**config.mk**
```make
export PLATFORM = ihp-sg13g2
export DESIGN_NAME = frame_capture_ctrl
export DESIGN_NICKNAME = d
export VERILOG_FILES = /design/src/rtl/frame_capture_ctrl_pkg.sv /design/src/rtl/fb_addr_gen.sv /design/src/rtl/frame_capture_ctrl.sv
export SDC_FILE = /design/constraint.sdc
export NUM_CORES = 1
export LEC_CHECK = 0
export BUFFER_PORTS_ARGS = -buffer_cell sg13g2_buf_4
export CAP_MARGIN = 0
export CORE_AREA = 22 22 103 185
export DETAILED_ROUTE_END_ITERATION = 6
export DIE_AREA = 0 0 125 207
export PLACE_DENSITY_LB_ADDON = 0.3
export SETUP_SLACK_MARGIN = 0.02
export SYNTH_ARGS = -nofsm -noshare
export SYNTH_HDL_FRONTEND = slang
export SYNTH_SLANG_ARGS = --single-unit
export TNS_END_PERCENT = 100
```
**constraint.sdc**
```tcl
create_clock -name clk -period 1.9 [get_ports clk]
set_clock_uncertainty 0.2 [all_clocks]
set_input_delay 0.19 -clock clk [delete_from_list [all_inputs] [get_ports clk]]
set_output_delay 0.19 -clock clk [all_outputs]
set_load 0.02 [all_outputs]
```
**src/rtl/frame_capture_ctrl_pkg.sv**
```systemverilog
// rtl/frame_capture_ctrl_pkg.sv - shared geometry defaults, capture FSM states and RGB332 packing
package frame_capture_ctrl_pkg;

   localparam int H_ACTIVE_DEF = 640;
   localparam int V_ACTIVE_DEF = 400;
   localparam int ADDR_W_DEF   = 18;

   typedef enum logic [1:0] {
      ST_IDLE    = 2'd0,
      ST_ARM     = 2'd1,
      ST_CAPTURE = 2'd2,
      ST_HOLD    = 2'd3
   } cap_state_t;

   // RGB888 {R,G,B} -> RGB332 {R[7:5],G[7:5],B[7:6]}; the pixel selector unpacks the same layout
   function automatic logic [7:0] rgb332(input logic [23:0] rgb);
      return {rgb[23:21], rgb[15:13], rgb[7:6]};
   endfunction

endpackage

```
**src/rtl/fb_addr_gen.sv**
```systemverilog
// rtl/fb_addr_gen.sv - registered frame BRAM address: write pointer or vcount*H_ACTIVE+hcount
module fb_addr_gen
   import frame_capture_ctrl_pkg::*;
#(
   parameter int H_ACTIVE = H_ACTIVE_DEF,
   parameter int ADDR_W   = ADDR_W_DEF
) (
   input  logic              clk,
   input  logic              rst,
   input  logic              wr_en,
   input  logic [ADDR_W-1:0] wr_addr,
   input  logic              rd_en,
   input  logic [10:0]       hcount,
   input  logic [9:0]        vcount,
   output logic [ADDR_W-1:0] addr
);

   localparam logic [31:0] H_BITS = H_ACTIVE;

   logic [ADDR_W-1:0] rd_addr;

   // constant multiply as a sum of shifted vcount terms; for 640 this is (v<<9)+(v<<7)
   function automatic logic [ADDR_W-1:0] mul_h(input logic [9:0] v);
      logic [ADDR_W-1:0] acc;
      acc = '0;
      for (int i = 0; i < 32; i++) begin
         if (H_BITS[i]) acc = acc + (ADDR_W'(v) << i);
      end
      return acc;
   endfunction

   assign rd_addr = mul_h(vcount) + ADDR_W'(hcount);

   // write address has priority; reads update only inside the active area, otherwise hold
   always_ff @(posedge clk) begin
      if (rst) begin
         addr <= '0;
      end else if (wr_en) begin
         addr <= wr_addr;
      end else if (rd_en) begin
         addr <= rd_addr;
      end
   end

endmodule

```
**src/rtl/frame_capture_ctrl.sv**
```systemverilog
// rtl/frame_capture_ctrl.sv - single-frame capture sequencer and frozen-frame read addressing
module frame_capture_ctrl
   import frame_capture_ctrl_pkg::*;
#(
   parameter int H_ACTIVE = H_ACTIVE_DEF,
   parameter int V_ACTIVE = V_ACTIVE_DEF,
   parameter int ADDR_W   = ADDR_W_DEF
) (
   input  logic              clk,
   input  logic              rst,
   input  logic              capture_req,
   input  logic              release_req,
   input  logic [10:0]       hcount,
   input  logic [9:0]        vcount,
   input  logic [23:0]       pixel_in,
   output logic              bram_we,
   output logic [ADDR_W-1:0] bram_addr,
   output logic [7:0]        bram_din,
   output logic              store_frame,
   output logic              busy,
   output logic              frame_done
);

   localparam logic [ADDR_W-1:0] LAST_ADDR = ADDR_W'(H_ACTIVE * V_ACTIVE - 1);
   localparam logic [10:0]       H_LIM     = 11'(H_ACTIVE);
   localparam logic [9:0]        V_LIM     = 10'(V_ACTIVE);

   cap_state_t        state, state_nx;
   logic [ADDR_W-1:0] wr_ptr;
   logic              in_disp, fstart, wr_q, wr_last, rd_en;

   assign in_disp = (hcount < H_LIM) && (vcount < V_LIM);
   assign fstart  = (hcount == 11'd0) && (vcount == 10'd0);
   assign rd_en   = ((state == ST_IDLE) || (state == ST_HOLD)) && in_disp;

   // state register
   always_ff @(posedge clk) begin
      if (rst) state <= ST_IDLE;
      else     state <= state_nx;
   end

   // next state and write qualification; release always beats capture
   always_comb begin
      state_nx = state;
      wr_q     = 1'b0;
      wr_last  = 1'b0;
      case (state)
         ST_IDLE: begin
            if (capture_req && !release_req) state_nx = ST_ARM;
         end
         ST_ARM: begin
            if (release_req) begin
               state_nx = ST_IDLE;
            end else if (fstart) begin
               wr_q     = 1'b1;
               state_nx = ST_CAPTURE;
            end
         end
         ST_CAPTURE: begin
            if (release_req) begin
               state_nx = ST_IDLE;
            end else if (in_disp) begin
               wr_q = 1'b1;
               if (wr_ptr == LAST_ADDR) begin
                  wr_last  = 1'b1;
                  state_nx = ST_HOLD;
               end
            end
         end
         ST_HOLD: begin
            if (release_req)      state_nx = ST_IDLE;
            else if (capture_req) state_nx = ST_ARM;
         end
         default: state_nx = ST_IDLE;
      endcase
   end

   // write pointer: cleared on ARM entry, stops at the last pixel
   always_ff @(posedge clk) begin
      if (rst) begin
         wr_ptr <= '0;
      end else if ((state_nx == ST_ARM) && (state != ST_ARM)) begin
         wr_ptr <= '0;
      end else if (wr_q && !wr_last) begin
         wr_ptr <= wr_ptr + 1'b1;
      end
   end

   // registered outputs other than the address
   always_ff @(posedge clk) begin
      if (rst) begin
         bram_we     <= 1'b0;
         bram_din    <= 8'd0;
         frame_done  <= 1'b0;
         busy        <= 1'b0;
         store_frame <= 1'b0;
      end else begin
         bram_we     <= wr_q;
         if (wr_q) bram_din <= rgb332(pixel_in);
         frame_done  <= wr_last;
         busy        <= (state == ST_ARM) || (state == ST_CAPTURE);
         store_frame <= (state == ST_HOLD) && !release_req && !capture_req;
      end
   end

   fb_addr_gen #(
      .H_ACTIVE (H_ACTIVE),
      .ADDR_W   (ADDR_W)
   ) u_addr_gen (
      .clk     (clk),
      .rst     (rst),
      .wr_en   (wr_q),
      .wr_addr (wr_ptr),
      .rd_en   (rd_en),
      .hcount  (hcount),
      .vcount  (vcount),
      .addr    (bram_addr)
   );

endmodule

```
**ihp-sg13g2_excerpts/config.mk**
```make
# From ihp-sg13g2/config.mk (excerpt)
# The design's config.mk overrides what is set with ?=.
export DONT_USE_CELLS += \
sg13g2_lgcp_1 \
sg13g2_sighold \
sg13g2_slgcp_1 \
sg13g2_dfrbp_2
export IO_PLACER_V ?= Metal2
export IO_PLACER_H ?= Metal3
export CORE_MARGIN ?= 17.5
export PLACE_DENSITY ?= 0.65
export MIN_ROUTING_LAYER    ?= Metal2
export MAX_ROUTING_LAYER    ?= Metal5
```
**ihp-sg13g2_excerpts/tech.lef**
```lef
# From ihp-sg13g2/lef/sg13g2_tech.lef (excerpt)
LAYER Metal2
  TYPE ROUTING ;
  DIRECTION VERTICAL ;
  PITCH 0.48 ;
  WIDTH 0.20 ;
END Metal2
LAYER Metal3
  TYPE ROUTING ;
  DIRECTION HORIZONTAL ;
  PITCH 0.42 ;
  WIDTH 0.20 ;
END Metal3
LAYER Metal4
  TYPE ROUTING ;
  DIRECTION VERTICAL ;
  PITCH 0.48 ;
  WIDTH 0.20 ;
END Metal4
LAYER Metal5
  TYPE ROUTING ;
  DIRECTION HORIZONTAL ;
  PITCH 0.42 ;
  WIDTH 0.20 ;
END Metal5
# From ihp-sg13g2/lef/sg13g2_stdcell.lef (excerpt)
SITE CoreSite
  CLASS CORE ;
  SIZE 0.48 BY 3.78 ;
END CoreSite
```
**ihp-sg13g2_excerpts/setRC.tcl**
```tcl
# From ihp-sg13g2/setRC.tcl (excerpt)
# Resistance in kohm and capacitance in pF, per um of wire. Final timing uses extracted values instead.
set_layer_rc -layer Metal2 -resistance 2.53519E-03 -capacitance 1.69121E-04
set_layer_rc -layer Metal3 -resistance 1.54329E-03 -capacitance 1.82832E-04
set_layer_rc -layer Metal4 -resistance 6.31424E-04 -capacitance 1.66454E-04
set_layer_rc -layer Metal5 -resistance 6.84051E-04 -capacitance 8.57431E-05
set_wire_rc -signal -resistance 2.07259E-03 -capacitance 1.73072E-04
set_wire_rc -clock -resistance 2.48603E-03 -capacitance 1.44812E-04
```
**ihp-sg13g2_excerpts/cells.lib**
```liberty
/* An excerpt, not the whole library; the values are those that the flow read. Cells: for some kinds
   of gate, the type with the most instances after synthesis (run 1). Some cells of the worst setup
   path after synthesis (run 1) are included. Some of that path's arcs have their delay table, with
   only the index points near the path's slews and loads. Of an arc's conditions, only those that
   set its delay on the path are kept. The other tables are samples, cut to their first index
   points. Everything else is left out. */
/* ihp-sg13g2/lib/sg13g2_stdcell_typ_1p20V_25C.lib */
library (sg13g2_stdcell_typ_1p20V_25C) {
  delay_model : table_lookup;
  capacitive_load_unit (1,pf);
  leakage_power_unit : "1pW";
  time_unit : "1ns";
  voltage_unit : "1V";
  input_threshold_pct_fall : 50;
  input_threshold_pct_rise : 50;
  nom_temperature : 25;
  nom_voltage : 1.2;
  output_threshold_pct_fall : 50;
  output_threshold_pct_rise : 50;
  slew_lower_threshold_pct_fall : 20;
  slew_lower_threshold_pct_rise : 20;
  slew_upper_threshold_pct_fall : 80;
  slew_upper_threshold_pct_rise : 80;
  operating_conditions (sg13g2_stdcell_typ_1p20V_25C) {
    process : 1;
    temperature : 25;
    voltage : 1.2;
  }
  lu_table_template (TIMING_DELAY_7x7ds1) {
    variable_1 : input_net_transition;
    variable_2 : total_output_net_capacitance;
  }
  power_lut_template (passive_POWER_7x1ds1) {
    variable_1 : input_transition_time;
  }
  cell (sg13g2_a21oi_1) {
    area : 9.072;
    cell_leakage_power : 114.477;
    pin (Y) {
      direction : "output";
      function : "!((A1*A2)+B1)";
    }
    pin (A1) {
      direction : "input";
      capacitance : 0.00301392;
      rise_capacitance : 0.00298592;
      fall_capacitance : 0.00304192;
    }
    pin (A2) {
      direction : "input";
      capacitance : 0.00304949;
      rise_capacitance : 0.00309582;
      fall_capacitance : 0.00300316;
    }
    pin (B1) {
      direction : "input";
      capacitance : 0.00287829;
      rise_capacitance : 0.0029488;
      fall_capacitance : 0.00280779;
    }
  }
  cell (sg13g2_a21oi_2) {
    area : 14.5152;
    pin (Y) {
      direction : "output";
      function : "!((A1*A2)+B1)";
      timing () {
        related_pin : "A2";
        timing_sense : negative_unate;
        timing_type : combinational;
        cell_rise (TIMING_DELAY_7x7ds1) {
          index_1 ("0.0966, 0.174, 0.3294");
          index_2 ("0.001, 0.0468");
          values ( \
            "0.0785486, 0.218856", \
            "0.0945351, 0.246691", \
            "0.115043, 0.29586" \
          );
        }
      }
    }
    pin (A1) {
      direction : "input";
      capacitance : 0.00581304;
      rise_capacitance : 0.00575811;
      fall_capacitance : 0.00586796;
    }
    pin (A2) {
      direction : "input";
      capacitance : 0.00608028;
      rise_capacitance : 0.00617136;
      fall_capacitance : 0.0059892;
    }
    pin (B1) {
      direction : "input";
      capacitance : 0.00564011;
      rise_capacitance : 0.00578165;
      fall_capacitance : 0.00549856;
    }
  }
  cell (sg13g2_and4_1) {
    area : 14.5152;
    pin (X) {
      direction : "output";
      function : "(A*B*C*D)";
      timing () {
        related_pin : "C";
        timing_sense : positive_unate;
        timing_type : combinational;
        cell_rise (TIMING_DELAY_7x7ds1) {
          index_1 ("0.0966, 0.174");
          index_2 ("0.001, 0.0234");
          values ( \
            "0.163985, 0.247489", \
            "0.185561, 0.270213" \
          );
        }
      }
    }
    pin (A) {
      direction : "input";
      capacitance : 0.00236977;
      rise_capacitance : 0.0023564;
      fall_capacitance : 0.00238314;
    }
    pin (B) {
      direction : "input";
      capacitance : 0.00249579;
      rise_capacitance : 0.00253026;
      fall_capacitance : 0.00246131;
    }
    pin (C) {
      direction : "input";
      capacitance : 0.00249119;
      rise_capacitance : 0.00253497;
      fall_capacitance : 0.00244741;
    }
    pin (D) {
      direction : "input";
      capacitance : 0.00249915;
      rise_capacitance : 0.00255237;
      fall_capacitance : 0.00244592;
    }
  }
  cell (sg13g2_buf_1) {
    area : 7.2576;
    cell_leakage_power : 110.317;
    pin (X) {
      direction : "output";
      function : "A";
    }
    pin (A) {
      direction : "input";
      capacitance : 0.00226339;
      rise_capacitance : 0.00229273;
      fall_capacitance : 0.00223405;
    }
  }
  cell (sg13g2_buf_2) {
    area : 9.072;
    pin (X) {
      direction : "output";
      function : "A";
      timing () {
        related_pin : "A";
        timing_sense : positive_unate;
        timing_type : combinational;
        cell_rise (TIMING_DELAY_7x7ds1) {
          index_1 ("0.0186, 0.0966");
          index_2 ("0.001, 0.0468");
          values ( \
            "0.0560683, 0.126202", \
            "0.0935084, 0.164723" \
          );
        }
      }
    }
    pin (A) {
      direction : "input";
      capacitance : 0.00261926;
      rise_capacitance : 0.002663;
      fall_capacitance : 0.00257552;
    }
  }
  cell (sg13g2_dfrbpq_1) {
    area : 48.9888;
    cell_leakage_power : 510.516;
    pin (Q) {
      direction : "output";
      function : "IQ";
    }
    pin (CLK) {
      direction : "input";
      capacitance : 0.00276968;
      rise_capacitance : 0.00296935;
      fall_capacitance : 0.00253673;
      internal_power () {
        rise_power (passive_POWER_7x1ds1) {
          index_1 ("0.0186, 0.0966, 0.174");
          values ( \
            "0.0110468, 0.0106605, 0.0106869" \
          );
        }
      }
    }
    pin (D) {
      direction : "input";
      capacitance : 0.00141962;
      rise_capacitance : 0.00140953;
      fall_capacitance : 0.00142972;
    }
    pin (RESET_B) {
      direction : "input";
      capacitance : 0.00508666;
      rise_capacitance : 0.00509659;
      fall_capacitance : 0.00507838;
    }
    ff (IQ,IQN) {
      clear : "RESET_B'";
      clocked_on : "CLK";
      next_state : "D";
    }
  }
  cell (sg13g2_nand2_1) {
    area : 7.2576;
    cell_leakage_power : 81.2456;
    pin (Y) {
      direction : "output";
      function : "!(A*B)";
    }
    pin (A) {
      direction : "input";
      capacitance : 0.00288593;
      rise_capacitance : 0.00292764;
      fall_capacitance : 0.00284422;
    }
    pin (B) {
      direction : "input";
      capacitance : 0.00297812;
      rise_capacitance : 0.00309603;
      fall_capacitance : 0.0028602;
    }
  }
  cell (sg13g2_nand4_1) {
    area : 10.8864;
    pin (Y) {
      direction : "output";
      function : "!(A*B*C*D)";
      timing () {
        related_pin : "B";
        timing_sense : negative_unate;
        timing_type : combinational;
        cell_fall (TIMING_DELAY_7x7ds1) {
          index_1 ("0.0186, 0.0966, 0.174");
          index_2 ("0.001, 0.0234");
          values ( \
            "0.0712232, 0.249198", \
            "0.0971045, 0.281225", \
            "0.115536, 0.311595" \
          );
        }
      }
    }
    pin (A) {
      direction : "input";
      capacitance : 0.00287103;
      rise_capacitance : 0.00290247;
      fall_capacitance : 0.00283958;
    }
    pin (B) {
      direction : "input";
      capacitance : 0.00301034;
      rise_capacitance : 0.00310698;
      fall_capacitance : 0.00291369;
    }
    pin (C) {
      direction : "input";
      capacitance : 0.00302907;
      rise_capacitance : 0.00313842;
      fall_capacitance : 0.00291972;
    }
    pin (D) {
      direction : "input";
      capacitance : 0.00299934;
      rise_capacitance : 0.00312127;
      fall_capacitance : 0.00287742;
    }
  }
  cell (sg13g2_nor2_1) {
    area : 7.2576;
    cell_leakage_power : 82.9235;
    pin (Y) {
      direction : "output";
      function : "!(A+B)";
    }
    pin (A) {
      direction : "input";
      capacitance : 0.00304068;
      rise_capacitance : 0.00301218;
      fall_capacitance : 0.00306918;
    }
    pin (B) {
      direction : "input";
      capacitance : 0.00291906;
      rise_capacitance : 0.00299277;
      fall_capacitance : 0.00284534;
    }
  }
  cell (sg13g2_nor4_1) {
    area : 10.8864;
    pin (Y) {
      direction : "output";
      function : "!(A+B+C+D)";
      timing () {
        related_pin : "A";
        timing_sense : negative_unate;
        timing_type : combinational;
        cell_rise (TIMING_DELAY_7x7ds1) {
          index_1 ("0.0186, 0.0966, 0.174");
          index_2 ("0.001, 0.0234");
          values ( \
            "0.11587, 0.382602", \
            "0.141161, 0.408673", \
            "0.158012, 0.427982" \
          );
        }
      }
    }
    pin (A) {
      direction : "input";
      capacitance : 0.00298675;
      rise_capacitance : 0.0029524;
      fall_capacitance : 0.00302109;
    }
    pin (B) {
      direction : "input";
      capacitance : 0.003003;
      rise_capacitance : 0.00299387;
      fall_capacitance : 0.00301212;
    }
    pin (C) {
      direction : "input";
      capacitance : 0.00297233;
      rise_capacitance : 0.00298617;
      fall_capacitance : 0.00295848;
    }
    pin (D) {
      direction : "input";
      capacitance : 0.00283259;
      rise_capacitance : 0.00292446;
      fall_capacitance : 0.00274073;
    }
  }
  cell (sg13g2_xnor2_1) {
    area : 14.5152;
    pin (Y) {
      direction : "output";
      function : "!(A^B)";
      timing () {
        related_pin : "B";
        timing_sense : positive_unate;
        timing_type : combinational;
        when : "A";
        cell_rise (TIMING_DELAY_7x7ds1) {
          index_1 ("0.0186, 0.0966, 0.174");
          index_2 ("0.001, 0.0234");
          values ( \
            "0.0680719, 0.134896", \
            "0.100331, 0.168662", \
            "0.121679, 0.190904" \
          );
        }
      }
    }
    pin (A) {
      direction : "input";
      capacitance : 0.00562179;
      rise_capacitance : 0.00565498;
      fall_capacitance : 0.0055886;
    }
    pin (B) {
      direction : "input";
      capacitance : 0.00508831;
      rise_capacitance : 0.00510961;
      fall_capacitance : 0.00506701;
    }
  }
}
```
# == Yosys cells after proc, flatten, opt, wreduce, memory -nomap -nowiden ==
# Cells that the tools add are included.
# totals
in_bits,49
output_inout_bits,30
ff_bits,50
# classes
reduce_logical,18
addsub,3
n_lt_le_gt_ge,2
n_eq_ne,6
mux,20
# op_table
operator,n
18-bit 2-to-1 mux,2
17-bit by 18-bit adder with 18-bit output,1
18-bit by 1-bit adder with 18-bit output (second input constant),1
18-bit by 11-bit adder with 18-bit output,1
18-bit == test (second input constant),1
2-bit 2-to-1 mux,8
11-bit logical NOT,1
11-bit by 10-bit < comparator with 1-bit output (second input constant),1
10-bit logical NOT,1
10-bit by 9-bit < comparator with 1-bit output (second input constant),1
1-bit logical AND,8
1-bit 2-to-1 mux,8
2-bit one-hot mux with 4 select lines,1
2-bit by 1-bit == test with 1-bit output (second input constant),2
2-bit == test (second input constant),2
1-bit logical NOT,3
2-bit logical NOT,1
1-bit logical OR,2
2-bit by 1-bit inequality test with 1-bit output (second input constant),1
1-bit one-hot mux with 2 select lines,1
2-bit nonzero test,1
2-bit OR reduction,1

# == Depth between registers and ports, before layout ==
# Gate-level depths: netlist (run 1).
# logic_depth
ltp_word,8
mapped_depth,12
depth_no_buf,9

# == By module ==
# A second synthesis (run 1) with hierarchy kept.
# unflattened
cells_unflattened,462
hier_area_um2,6410.2
# by_module_without_submodules
mod,area_per_inst_um2,instances,cells_each
fb_addr_gen,3247.7,1,268
frame_capture_ctrl,3162.5,1,194

# == Worst setup path before layout (run 1) ==
# Ideal clock, no wire load.
# synth_timing
path_type,in2reg
start,input vcount[1]
end,register wr_ptr[17]
stages,12
setup_ns,0.124
arrival_time_ns,1.566
required_ns,1.576
setup_slack_ns,0.010
path_cell_list,buf_4 > nor4_1 > and4_1 > nand4_1 > a21oi_2 > and3_1 > buf_4 > and4_1 > buf_2 > nor2b_1 > xnor2_1 > nor2_1
# synth_via
elab_chain_len,8
# synth_lines
element,line_no,rtl
start: declaration,frame_capture_ctrl.sv:14,"input logic [9:0] vcount,"
10-bit by 9-bit < comparator with 1-bit output / 10-bit logical NOT (equally long branches),"frame_capture_ctrl.sv:32, frame_capture_ctrl.sv:33",
1-bit logical AND (on tied branches),"frame_capture_ctrl.sv:32, frame_capture_ctrl.sv:33",
2-bit 2-to-1 mux (on tied branches),"frame_capture_ctrl.sv:62, frame_capture_ctrl.sv:54",
2-bit 2-to-1 mux (on tied branches),"frame_capture_ctrl.sv:60, frame_capture_ctrl.sv:52",
2-bit one-hot mux with 4 select lines,frame_capture_ctrl.sv:47,case (state)
2-bit by 1-bit == test with 1-bit output,frame_capture_ctrl.sv:82,end else if ((state_nx == ST_ARM) && (state != ST_ARM)) begin
1-bit logical AND,frame_capture_ctrl.sv:82,
2-bit OR reduction (no line),-,
end signal: assignment,frame_capture_ctrl.sv:85,wr_ptr <= wr_ptr + 1'b1;
end: declaration,frame_capture_ctrl.sv:29,logic [ADDR_W-1:0] wr_ptr;
# Several ways; a longest one is shown, not always the timed one.
# A chain may end at the register's enable or synchronous reset.

# == Worst setup path in the final report (run 1) ==
# layout_timing
start,input vcount[1]
end,register u_addr_gen.addr[14]
# layout_via
elab_chain_len,6
# layout_lines
element,line_no,rtl
"parallel branches: the longest is 6 deep, another holds 17-bit by 18-bit adder with 18-bit output",-,
end signal: assignment,fb_addr_gen.sv:39,addr <= wr_addr;
end signal: assignment,fb_addr_gen.sv:41,addr <= rd_addr;
end: declaration,fb_addr_gen.sv:15,output logic [ADDR_W-1:0] addr
# Parallel ways; which one is timed is not known. The select of a mux whose other input is x is not followed.

# == Cells and area after synthesis (run 1), for the excerpt's cell types ==
# synth_cells_by_type
lib_cell,n,area_um2
nand2_1,67,486.3
dfrbpq_1,50,2449.4
nor2_1,47,341.1
a21oi_1,42,381.0
buf_1,25,181.4
xnor2_1,23,333.8
buf_2,8,72.6
nand4_1,7,76.2
and4_1,3,43.5
nor4_1,2,21.8
a21oi_2,1,14.5
other types (24),184,2002.3
total,459,6404.1

# == Slew, load and delay along the worst setup path after synthesis (run 1) ==
# Ideal clock, no wire load.
# synth_launch
path_type,in2reg
port_arrival_ns,0.1900
# synth_arcs
lib_cell,arc,edges,input_slew_ns,load_pF,arc_delay_ns,out_arrival_ns
buf_4,A->X,fall->fall,0.0000,0.0201,0.0667,0.2567
nor4_1,A->Y,fall->rise,0.0297,0.0025,0.1378,0.3944
and4_1,C->X,rise->rise,0.1061,0.0060,0.1854,0.5798
nand4_1,B->Y,rise->fall,0.0522,0.0118,0.1694,0.7492
a21oi_2,A2->Y,fall->rise,0.1700,0.0109,0.1264,0.8756
and3_1,A->X,rise->rise,0.0844,0.0039,0.1264,1.0020
buf_4,A->X,rise->rise,0.0370,0.0139,0.0913,1.0933
and4_1,D->X,rise->rise,0.0321,0.0027,0.1506,1.2440
buf_2,A->X,rise->rise,0.0383,0.0136,0.0849,1.3288
nor2b_1,B_N->Y,rise->rise,0.0401,0.0051,0.1053,1.4341
xnor2_1,B->Y,rise->rise,0.0720,0.0030,0.0962,1.5303
nor2_1,B->Y,rise->fall,0.0636,0.0014,0.0355,1.5658
# synth_path_end
arrival_time_ns,1.5658
required_ns,1.5762
setup_slack_ns,0.0105

==> results.md, run 1 <==
- Pins over their fanout limit: 0
- Period utilization: 0.931
- Syn avg cell area: 14.0 um2
- CP startpoint kind: input port
- Slowest-stage cell, CP: a221oi_1
- Mapped Cells: 459
- Grt ovf: 0
- Share of layout cells above drive strength 1: 0.145
- DR WL/cell: 22.3 um
- Clock sink total: 50
- Critical path data arrival time: 1620 ps
- Chip width: 125 um
- Core area: 12800 um2
- Inserted Clock Buffers: 9
- Root buffer cell: buf_8
- H-Tree Depth: 3
- Status: complete, no violations
- Post-synthesis compound-gate area fraction: 0.162
- Largest net degree at the start of global routing: 9
- Net Sw Frac: 0.195
- HP Start: release_req
- Well Taps: 0
- CP Launch Point: vcount[1]
- Crit Path Class: in2reg
- Fin crit period: 1770 ps
- Register area share after synthesis: 0.382
- Final hold vios: 0
- Worst setup margin: 131 ps
- Fin nets: 686
- Post-CTS Setup Inserts: 0
- Worst Path Buf+Inv: 3
- Final Wtd Congestion: 0.538
- R2R depth: 10
- Reg clk slew, reported paths: 30 ps
- Fillers: 700
- CP endpoint kind: register
- FP Rows: 42
- Ports: 79
- Starting Density: 0.500
- Seq cells post-synth: 50
- Combinational power share: 0.154
- GRT Overall Usage: 0.0798
- RR Startpoint: state[1]
- Clock power share: 0.253
- First-pass GRT wire length: 23100 um
- Switching power total: 478 uW
- Ant. Diodes: 0
- Hold Path Class: in2reg
- Synth warn: 1
- Initial antenna violation count: 0
- Die height: 207 um
- TritonCTS clock tree: done
- Post-detail-place hpwl: 12100 um
- Via count: 3709
- Area grow syn2layout: 30.2%
- CP cell instances: buf_4, buf_1, a21oi_1, a221oi_1, buf_1, nand2_1, nand3_1, a21oi_1, o21ai_1, nand4_1, or4_1, nand3_1
- Slew HR: 0.871
- Vias per std cell: 5.79
- Part of the power in registers: 0.593
- Maximum vdd drop: 0.00251 V
- Max-Cap Viols: 0
- Place WS: -101 ps
- Worst stage delay on the critical path: 220 ps
- Worst-margin pin slew: 324 ps
- Largest family of logic cells by synthesized area: simple AND/OR/NAND/NOR gates
- Final wirelength: 14300 um
- Placed instance count: 617
- Family with the most delay on the worst path: simple AND/OR/NAND/NOR gates
- Post-route ant nets: 0
- Simple-Gate Fraction of Synth Area: 0.292
- Maximum clock frequency: 565 MHz
- DRC: 0
- Xor/xnor cell area share of the yosys netlist: 0.0861
- Synthesized cell area: 6400 um2
- CTS max path bufs: 2
- Final Max Tran Viols: 0
- Hold path depth: 3
- Vias in the first global route: 3560
- Die ar.: 25900 um2
- RSZ-0062 raised after global routing: yes
- Netlist cell types: 35
- Crit-path max FO: 5
- CP Depth: 12
- Final core utilization: 0.651
- DR iter-0 viols: 251
- Clock Latency Late Sink: 170 ps
- # port buffers: 62
- P_int: 1970 uW
- Critical path required time: 1760 ps
- Power Dens Cells: 294 nW/um2
- Router iterations before antenna repair: 4
- Final setup viols: 0
- Mux share of post-synthesis cell area: 0
- Lkg Pwr: 0.321 uW
- Non-filler cells, final: 641
[repair_timing]
action | CTS | global route
hold buffers | 9 | 0
endpoints found under the setup margin | 0 | 12
gates resized for setup | 0 | 5
hold endpoints to repair | 9 | 0
[final timing paths]
check                           slack, ps                  end
worst max-delay path                  130  u_addr_gen.addr[14]
worst min-delay path                   60             state[1]
worst max register to register        150            wr_ptr[6]
worst min register to register        100          bram_din[2]
[cells in the mapped netlist]
master    instances  area (um2)
o21ai_1          15         136
buf_4             7         102
nand2b_1          6        54.4
or2_1             8        72.6
nand2_2           1        10.9
or3_1             4        50.8
a221oi_1         11         160
nand3_1          22         200
nor4_2            1        21.8
nor2_1           47         341
buf_8             3        70.8
xnor2_1          23         334
nor2b_1           7        63.5
inv_1            11        59.9
a22oi_1          20         217
nand3b_1          2        25.4
a21oi_2           1        14.5
buf_2             8        72.6
nor2_2            1        10.9
buf_1            25         181
and3_1            4        50.8
nand2_1          67         486
and4_1            3        43.5
nor4_1            2        21.8
tiehi             1        7.26
dfrbpq_1         50        2450
or4_1             2        29.0
nand4_1           7        76.2
xor2_1           15         218
nor3_2            2        32.7
nor3_1           21         191
and2_1           10        90.7
a21o_1            9         114
a21oi_1          42         381
a21o_2            1        14.5
[cells in the final DEF (no fill, tap or decap), types with 8 or more instances in the layout]
cell,instances
or2_1,8
xor2_1,15
nor3_1,20
inv_1,17
a21o_1,9
nor2_1,47
dfrbpq_1,49
buf_4,63
a22oi_1,20
buf_1,80
nand2_1,67
nand3_1,22
tiehi,50
o21ai_1,15
dlygate4sd3_1,9
buf_2,9
xnor2_1,23
a21oi_1,42
buf_8,9
a221oi_1,11
and2_1,10
[cells by family (layout without fill, tap and decap cells)]
kind of cell,count (synthesis),count (layout)
AOI/OAI and AO/OA,99,99
xor gates and xnor gates,38,38
buffers and inverters,54,187
DFF,50,50
other,1,50
and+or+nand+nor,217,217
[power groups by stage]
stage / sequential [uW] / clock [uW] / combinational [uW]
2_1_floorplan: 1470 / 0 / 225
3_3_place_gp: 1470 / 0 / 354
3_5_place_dp: 1470 / 0 / 360
4_1_cts: 1450 / 634 / 372
5_1_grt: 1450 / 676 / 419
6_report: 1450 / 619 / 378
[tightest hold or removal path, stage by stage]
cell and delay [ps]:
buf_4 90, or2_1 90, a21oi_1 30
[per-stage QoR]
stage          total power [uW]  setup TNS (ps)  hold WS (ps)  instance area, um2
3_3_place_gp               1820            -357          87.4                7910
4_1_cts                    2460               0          56.7                8300
3_5_place_dp               1830            -841          92.1                7910
5_1_grt                    2550               0          56.3                8340
2_1_floorplan              1700               0          48.7                6760
6_report                   2450               0          61.9                8340
[cell type report]
class,instances,area [um2],share of cell area
multi-input cells,354,3490,0.419
flip-flops and latches,50,2450,0.294
clock inverters,6,32.7,0.00392
tie cells,50,363,0.0435
inverters,11,59.9,0.00718
clock buffers,9,212,0.0255
repair buffers,161,1720,0.207
[sequential cells by signal, indices dropped and copies added (netlist names)]
name             flops
state                2
wr_ptr              18
frame_done           1
u_addr_gen.addr     18
bram_din             8
busy                 1
store_frame          1
bram_we              1
[per-layer routing]
layer	routed length, um	up-vias	track usage	part of all wire
Metal5	0	-	0	0
Metal2	8260	1611	0.245	0.58
Metal1	-	1933	-	-
Metal4	1190	0	0.00554	0.083
Metal3	4830	165	0.0906	0.34
Note: power is estimated with default switching activity, not from simulation.
==> run 2: changes to the inputs <==
--- a/config.mk
+++ b/config.mk
@@ -7,9 +7,9 @@
 export LEC_CHECK = 0
 export BUFFER_PORTS_ARGS = -buffer_cell sg13g2_buf_4
 export CAP_MARGIN = 0
-export CORE_AREA = 22 22 103 185
+export CORE_AREA = 22 22 141 262
 export DETAILED_ROUTE_END_ITERATION = 6
-export DIE_AREA = 0 0 125 207
+export DIE_AREA = 0 0 163 284
 export PLACE_DENSITY_LB_ADDON = 0.3
 export SETUP_SLACK_MARGIN = 0.02
 export SYNTH_ARGS = -nofsm -noshare
==> run 2 against run 1 <==
Effect of this change: first-iteration DRC count down 35%; critical path type unchanged; global-route usage down 3.6 points; hold slack worse by 28 ps; worst setup slack better by 26 ps; maximum frequency up 1.5%; register-to-register slack about the same; sequential share of layout area down 0.52 points; final area up 1.7%; flip-flop and latch count unchanged; routed wire length up 2.5%; combinational power up 1%.
==> results.md, run 2 (synthesis gave the netlist of run 1 again) <==
- TritonCTS clock tree: done
- H-Tree Depth: 3 (unchanged)
- Hold Path End: u_addr_gen.addr[0]
- CP endpoint kind: register
- Clock Latency Late Sink: 180 ps (about the same)
- Grt ovf: 0 (unchanged)
- Net Sw Frac: 0.196 (+0.00151)
- Critical path data arrival time: 1600 ps (-20 ps)
- CP startpoint kind: input port
- Switching power total: 484 uW (+1.4%)
- Critical path required time: 1750 ps (about the same)
- First-pass GRT wire length: 23100 um (-0.34%)
- Worst stage delay on the critical path: 320 ps (+100 ps)
- Pins over their fanout limit: 0 (unchanged)
- Router iterations before antenna repair: 4 (unchanged)
- Part of the power in registers: 0.590 (-0.003)
- Worst-margin pin slew: 340 ps (+16.6 ps)
- RSZ-0062 raised after global routing: yes
- Maximum vdd drop: 0.00614 V (+150%)
- Final Max Tran Viols: 0 (unchanged)
- R2R Path End: wr_ptr[17]
- Slew HR: 0.864 (-0.00664)
- Area grow syn2layout: 32.4%
- Starting Density: 0.227 (-0.273)
- Crit-path max FO: 4 (-1)
- Well Taps: 0 (unchanged)
- Combinational power share: 0.155 (about the same)
- Worst Path Buf+Inv: 3 (unchanged)
- P_int: 1980 uW (+0.33%)
- Initial antenna violation count: 0 (unchanged)
- Most common cell after layout, fill and taps aside: buf_1
- Clock sink total: 50 (unchanged)
- Period utilization: 0.918 (-0.0136)
- Crit Path Class: in2reg
- Final Wtd Congestion: 0.515 (-4.4%)
- Inserted Clock Buffers: 9 (unchanged)
- Fin nets: 697 (+1.6%)
- GRT Overall Usage: 0.0437 (-0.0361)
- Final hold vios: 0 (unchanged)
- Final wirelength: 14600 um (+2.5%)
- Design area: 8480 um2 (+1.7%)
- Placed Area: 8030 um2 (+1.4%)
- Regs by FF count: u_addr_gen.addr x18, wr_ptr x18, bram_din x8
- Chip width: 163 um (+30%)
- HP Start: hcount[0]
- Fin crit period: 1740 ps (-25.9 ps)
- R2R Setup Slk: 160 ps (about the same)
- FP Rows: 63 (+50%)
- Post-route ant nets: 0 (unchanged)
- CTS max path bufs: 2 (unchanged)
- Reg clk slew, reported paths: 30 ps (about the same)
- Core area: 28200 um2 (+120%)
- R2R depth: 8 (-2)
- CP cell instances: buf_4, xnor2_1, buf_2, nor3_1, a221oi_1, buf_1, o21ai_1, a21oi_1, or2_1, nand3_1, a221oi_1, a21oi_1
- Via count: 3587 (-3.3%)
- # port buffers: 62 (unchanged)
- RR Startpoint: wr_ptr[5]
- Family with the most delay on the worst path: compound AO/OA/AOI/OAI gates
- DR iter-0 viols: 162 (-35%)
- Final setup viols: 0 (unchanged)
- Maximum clock frequency: 574 MHz (+1.5%)
- Die height: 284 um (+37%)
- Ant. Diodes: 0 (unchanged)
- Ports: 79 (unchanged)
- Hold Path Class: in2reg
- Clock power share: 0.255 (+0.002)
- DRC: 0 (unchanged)
- Lkg Pwr: 1.26 uW (+290%)
- Slowest-stage cell, CP: a221oi_1
- DR WL/cell: 22.4 um (+0.76%)
- Most frequent cells in the layout: buf_1 (85), buf_4 (68), nand2_1 (67)
- Share of layout cells above drive strength 1: 0.152 (+0.00675)
- Vias in the first global route: 3727 (+4.7%)
- Largest net degree at the start of global routing: 9 (unchanged)
- Status: complete, no violations
- Max-Cap Viols: 0 (unchanged)
- Hold path depth: 3 (unchanged)
- Die ar.: 46300 um2 (+79%)
- Vias per std cell: 5.50 (-4.9%)
- Post-detail-place hpwl: 12200 um (+0.35%)
- Root buffer cell: buf_8
- Power Dens Cells: 291 nW/um2 (-1.1%)
- Setup tns final: 0 ps (unchanged)
[run 2: per-layer routing]
| metal | vias to the layer above | GRT usage | share of wire | routed length [um] |
|---|---|---|---|---|
| Metal1 | 1942 | - | - | - |
| Metal5 | - | 0 | 0 | 0 |
| Metal2 | 1600 | 0.101 | 0.47 | 6900 |
| Metal3 | 45 | 0.0760 | 0.51 | 7390 |
| Metal4 | 0 | 0 | 0.023 | 331 |
[run 2: stage by stage]
stage	setup slack, ps	util	total power (uW)	instances	hold WS, ps
6_report	157	0.300	2470	652	33.5
5_1_grt	9.57	0.300	2570	652	19.0
4_1_cts	61.2	0.299	2490	651	24.6
3_5_place_dp	-122	0.284	1840	626	91.8
3_3_place_gp	-99.9	0.284	1830	626	91.0
2_1_floorplan	26.4	-	1700	508	48.7
[run 2: final cells by class]
class | count | area, um2
clock buffers | 9 | 212
clock inverters | 6 | 32.7
fillers | 1968 | 19800
inverters | 11 | 59.9
multi-input cells | 354 | 3500
flip-flops and latches | 50 | 2450
tie cells | 50 | 363
repair buffers | 172 | 1860
[run 2: worst max-delay path by stage]
stage | from | end | slack, ps | cells past startpoint
6_report | hcount[10] | u_addr_gen.addr[16] | 160 | 12
5_1_grt | hcount[4] | wr_ptr[6] | 10 | 12
4_1_cts | hcount[4] | wr_ptr[6] | 60 | 12
3_5_place_dp | hcount[4] | wr_ptr[6] | -120 | 12
3_3_place_gp | hcount[4] | wr_ptr[6] | -100 | 12
2_1_floorplan | vcount[1] | wr_ptr[17] | 30 | 12
[run 2: repair_timing]
action,4_1_cts,5_1_grt
hold buffers,10,0
gates resized for setup,0,7
setup buffers,0,1
endpoints found under the setup margin,0,38
hold endpoints to repair,11,0
[run 2: power groups by stage]
stage | sequential, uW | clock, uW | combinational, uW
after floorplan | 1470 | 0 | 225
after global routing | 1450 | 692 | 428
after detailed placement | 1470 | 0 | 369
after global placement | 1470 | 0 | 367
after CTS | 1450 | 650 | 383
final | 1450 | 629 | 383
[run 2: worst min-delay path: stages]
cell     delay [ps]
buf_4            60
a22oi_1          60
a21oi_1          60
==> run 3: changes to the inputs <==
--- a/config.mk
+++ b/config.mk
@@ -10,7 +10,7 @@
 export CORE_AREA = 22 22 141 262
 export DETAILED_ROUTE_END_ITERATION = 6
 export DIE_AREA = 0 0 163 284
-export PLACE_DENSITY_LB_ADDON = 0.3
+export REMOVE_ABC_BUFFERS = 1
 export SETUP_SLACK_MARGIN = 0.02
 export SYNTH_ARGS = -nofsm -noshare
 export SYNTH_HDL_FRONTEND = slang
==> run 3 against run 2 <==
Effect of this change: routed wire length is 1.9% lower; sequential power hardly changed; sequential share of layout area down 0.25 points; non-clock buffer count up 12; maximum frequency fell by 3.2%; combinational power up 3%; hold slack improved by 25 ps; count of clock-buffer cells in the layout stayed put; final area is 0.88% higher; die area did not move.
==> results.md, run 3 (synthesis gave the netlist of run 1 again) <==
- Status: complete, no violations
- DRC: 0 (unchanged)
- Grt Metal3 use: 0.0762 (+0.000152)
- Final Wtd Congestion: 0.527 (+2.3%)
- R2R depth: 9 (+1)
- Pins over their fanout limit: 0 (unchanged)
- GRT Max-Usage Layer: Metal2
- HP Start: release_req
- DR WL/cell: 21.6 um (-3.7%)
- Design area: 8550 um2 (+0.88%)
- Most frequent cells in the layout: buf_1 (97), nand2_1 (67), buf_4 (64)
- Max-Cap Viols: 0 (unchanged)
- Slowest-stage cell, CP: and4_1
- Final hold slack: 58.5 ps (+25.0 ps)
- First-pass GRT wire length: 22900 um (-0.50%)
- Vias per std cell: 5.43 (-1.3%)
- Crit-path max FO: 4 (unchanged)
- H-Tree Depth: 3 (unchanged)
- RR Startpoint: state[1]
- CP endpoint kind: register
- Final wirelength: 14300 um (-1.9%)
- Fin nets: 709 (+1.7%)
- Area grow syn2layout: 33.6%
- Share of layout cells above drive strength 1: 0.148 (-0.00425)
- Crit Path Class: in2reg
- Die ar.: 46300 um2 (unchanged)
- TritonCTS clock tree: done
- Die height: 284 um (unchanged)
- Largest net degree at the start of global routing: 9 (unchanged)
- CP startpoint kind: input port
- Post-detail-place hpwl: 11800 um (-3.1%)
- Most common cell after layout, fill and taps aside: buf_1
- Period utilization: 0.947 (+0.0298)
- Maximum vdd drop: 0.00510 V (-17%)
- Chip width: 163 um (unchanged)
- Placed Area: 8080 um2 (+0.66%)
- GRT Overall Usage: 0.0425 (-0.00126)
- DRT Metal2 WL: 6830 um (-0.99%)
- Worst Path Buf+Inv: 2 (-1)
- Root buffer cell: buf_8
- Core area: 28200 um2 (unchanged)
- Place WS: -136 ps (-13.5 ps)
- Total power: 2480 uW (+0.55%)
- Vias in the first global route: 3738 (+0.30%)
- Lkg Pwr: 1.26 uW (+0.12%)
- Post-route ant nets: 0 (unchanged)
- Initial antenna violation count: 0 (unchanged)
- FP Rows: 63 (unchanged)
- CTS max path bufs: 2 (unchanged)
- Hold Path End: state[1]
- Maximum clock frequency: 556 MHz (-3.2%)
- GR Layer Usage Metal2: 0.0953 (-0.00593)
- Worst-margin pin slew: 228 ps (-113 ps)
- Family with the most delay on the worst path: simple AND/OR/NAND/NOR gates
- Metal4 Use GR: 0 (unchanged)
- Worst setup margin: 99.8 ps (-56.7 ps)
- Final setup viols: 0 (unchanged)
- Final Max Tran Viols: 0 (unchanged)
- Power Dens Cells: 290 nW/um2 (-0.33%)
- Slew HR: 0.909 (+0.0450)
- Router iterations before antenna repair: 4 (unchanged)
- Critical path required time: 1750 ps (about the same)
- Metal4 wire len: 235 um (-29%)
- Reg clk slew, reported paths: 30 ps (about the same)
- R2R Path End: wr_ptr[16]
- Hold path depth: 3 (unchanged)
- Clock sink total: 50 (unchanged)
- Well Taps: 0 (unchanged)
- Regs by FF count: u_addr_gen.addr x18, wr_ptr x18, bram_din x8
- DR iter-0 viols: 118 (-27%)
- Inserted Clock Buffers: 9 (unchanged)
- Hold Path Class: in2reg
- Crit path top cell by count: and4_1
- RSZ-0062 raised after global routing: yes
- Clock Latency Late Sink: 170 ps (about the same)
- CP cell instances: buf_4, nor4_1, buf_2, and4_1, nand4_1, a21oi_2, and3_1, and4_1, nand3_1, xnor2_1, nor2_1
- Worst stage delay on the critical path: 210 ps (-110 ps)
- # port buffers: 62 (unchanged)
- R2R Setup Slk: 150 ps (about the same)
- Via count: 3606 (+0.53%)
- Critical path data arrival time: 1650 ps (+50 ps)
- Fin crit period: 1800 ps (+56.7 ps)
- Routed Metal3 length: 7280 um (-1.5%)
- Starting Density: 0.227 (unchanged)
- Grt ovf: 0 (unchanged)
- Setup tns final: 0 ps (unchanged)
- Ant. Diodes: 0 (unchanged)
- Final hold vios: 0 (unchanged)
- Ports: 79 (unchanged)
## run 3: cell type report
cell class              count  area [um2]
fillers                  1926       19700
multi-input cells         354        3490
flip-flops and latches     50        2450
repair buffers            184        1940
tie cells                  50         363
clock buffers               9         212
inverters                  11        59.9
clock inverters             6        32.7
## run 3: worst max-delay path by stage
stage / startpoint / to / slack, ps / cells after the start
after detailed placement: vcount[1] / u_addr_gen.addr[10] / -140 / 12
after floorplan: vcount[1] / wr_ptr[17] / -190 / 9
final: hcount[4] / wr_ptr[16] / 100 / 11
after CTS: vcount[1] / u_addr_gen.addr[10] / 40 / 12
after global routing: vcount[3] / u_addr_gen.addr[16] / -5 / 12
after global placement: vcount[1] / u_addr_gen.addr[10] / -170 / 12
## run 3: report_power, final
part | internal, uW | switching, uW
sequential | 1450 | 8.08
combinational | 185 | 209
clock | 358 | 271
total | 1990 | 488
## run 3: what timing repair did
action | CTS | global route
setup buffers | 0 | 5
hold buffers | 10 | 0
endpoints found under the hold margin | 11 | 0
gates resized for setup | 0 | 5
setup endpoints to repair | 0 | 36
## run 3: routing by layer
layer / vias to the layer above / part of all wire
Metal1: 1966 / -
Metal2: 1591 / 0.48
Metal3: 49 / 0.51
Metal4: 0 / 0.016
Metal5: - / 0
## run 3: tightest hold or removal path: stages
cell,delay [ps]
buf_4,90
or2_1,90
a21oi_1,30
## run 3: per-stage QoR
stage / cells / util
global placement: 634 / 0.286
finish: 664 / 0.303
floorplan: 465 / -
CTS: 659 / 0.301
global route: 664 / 0.303
detailed placement: 634 / 0.286
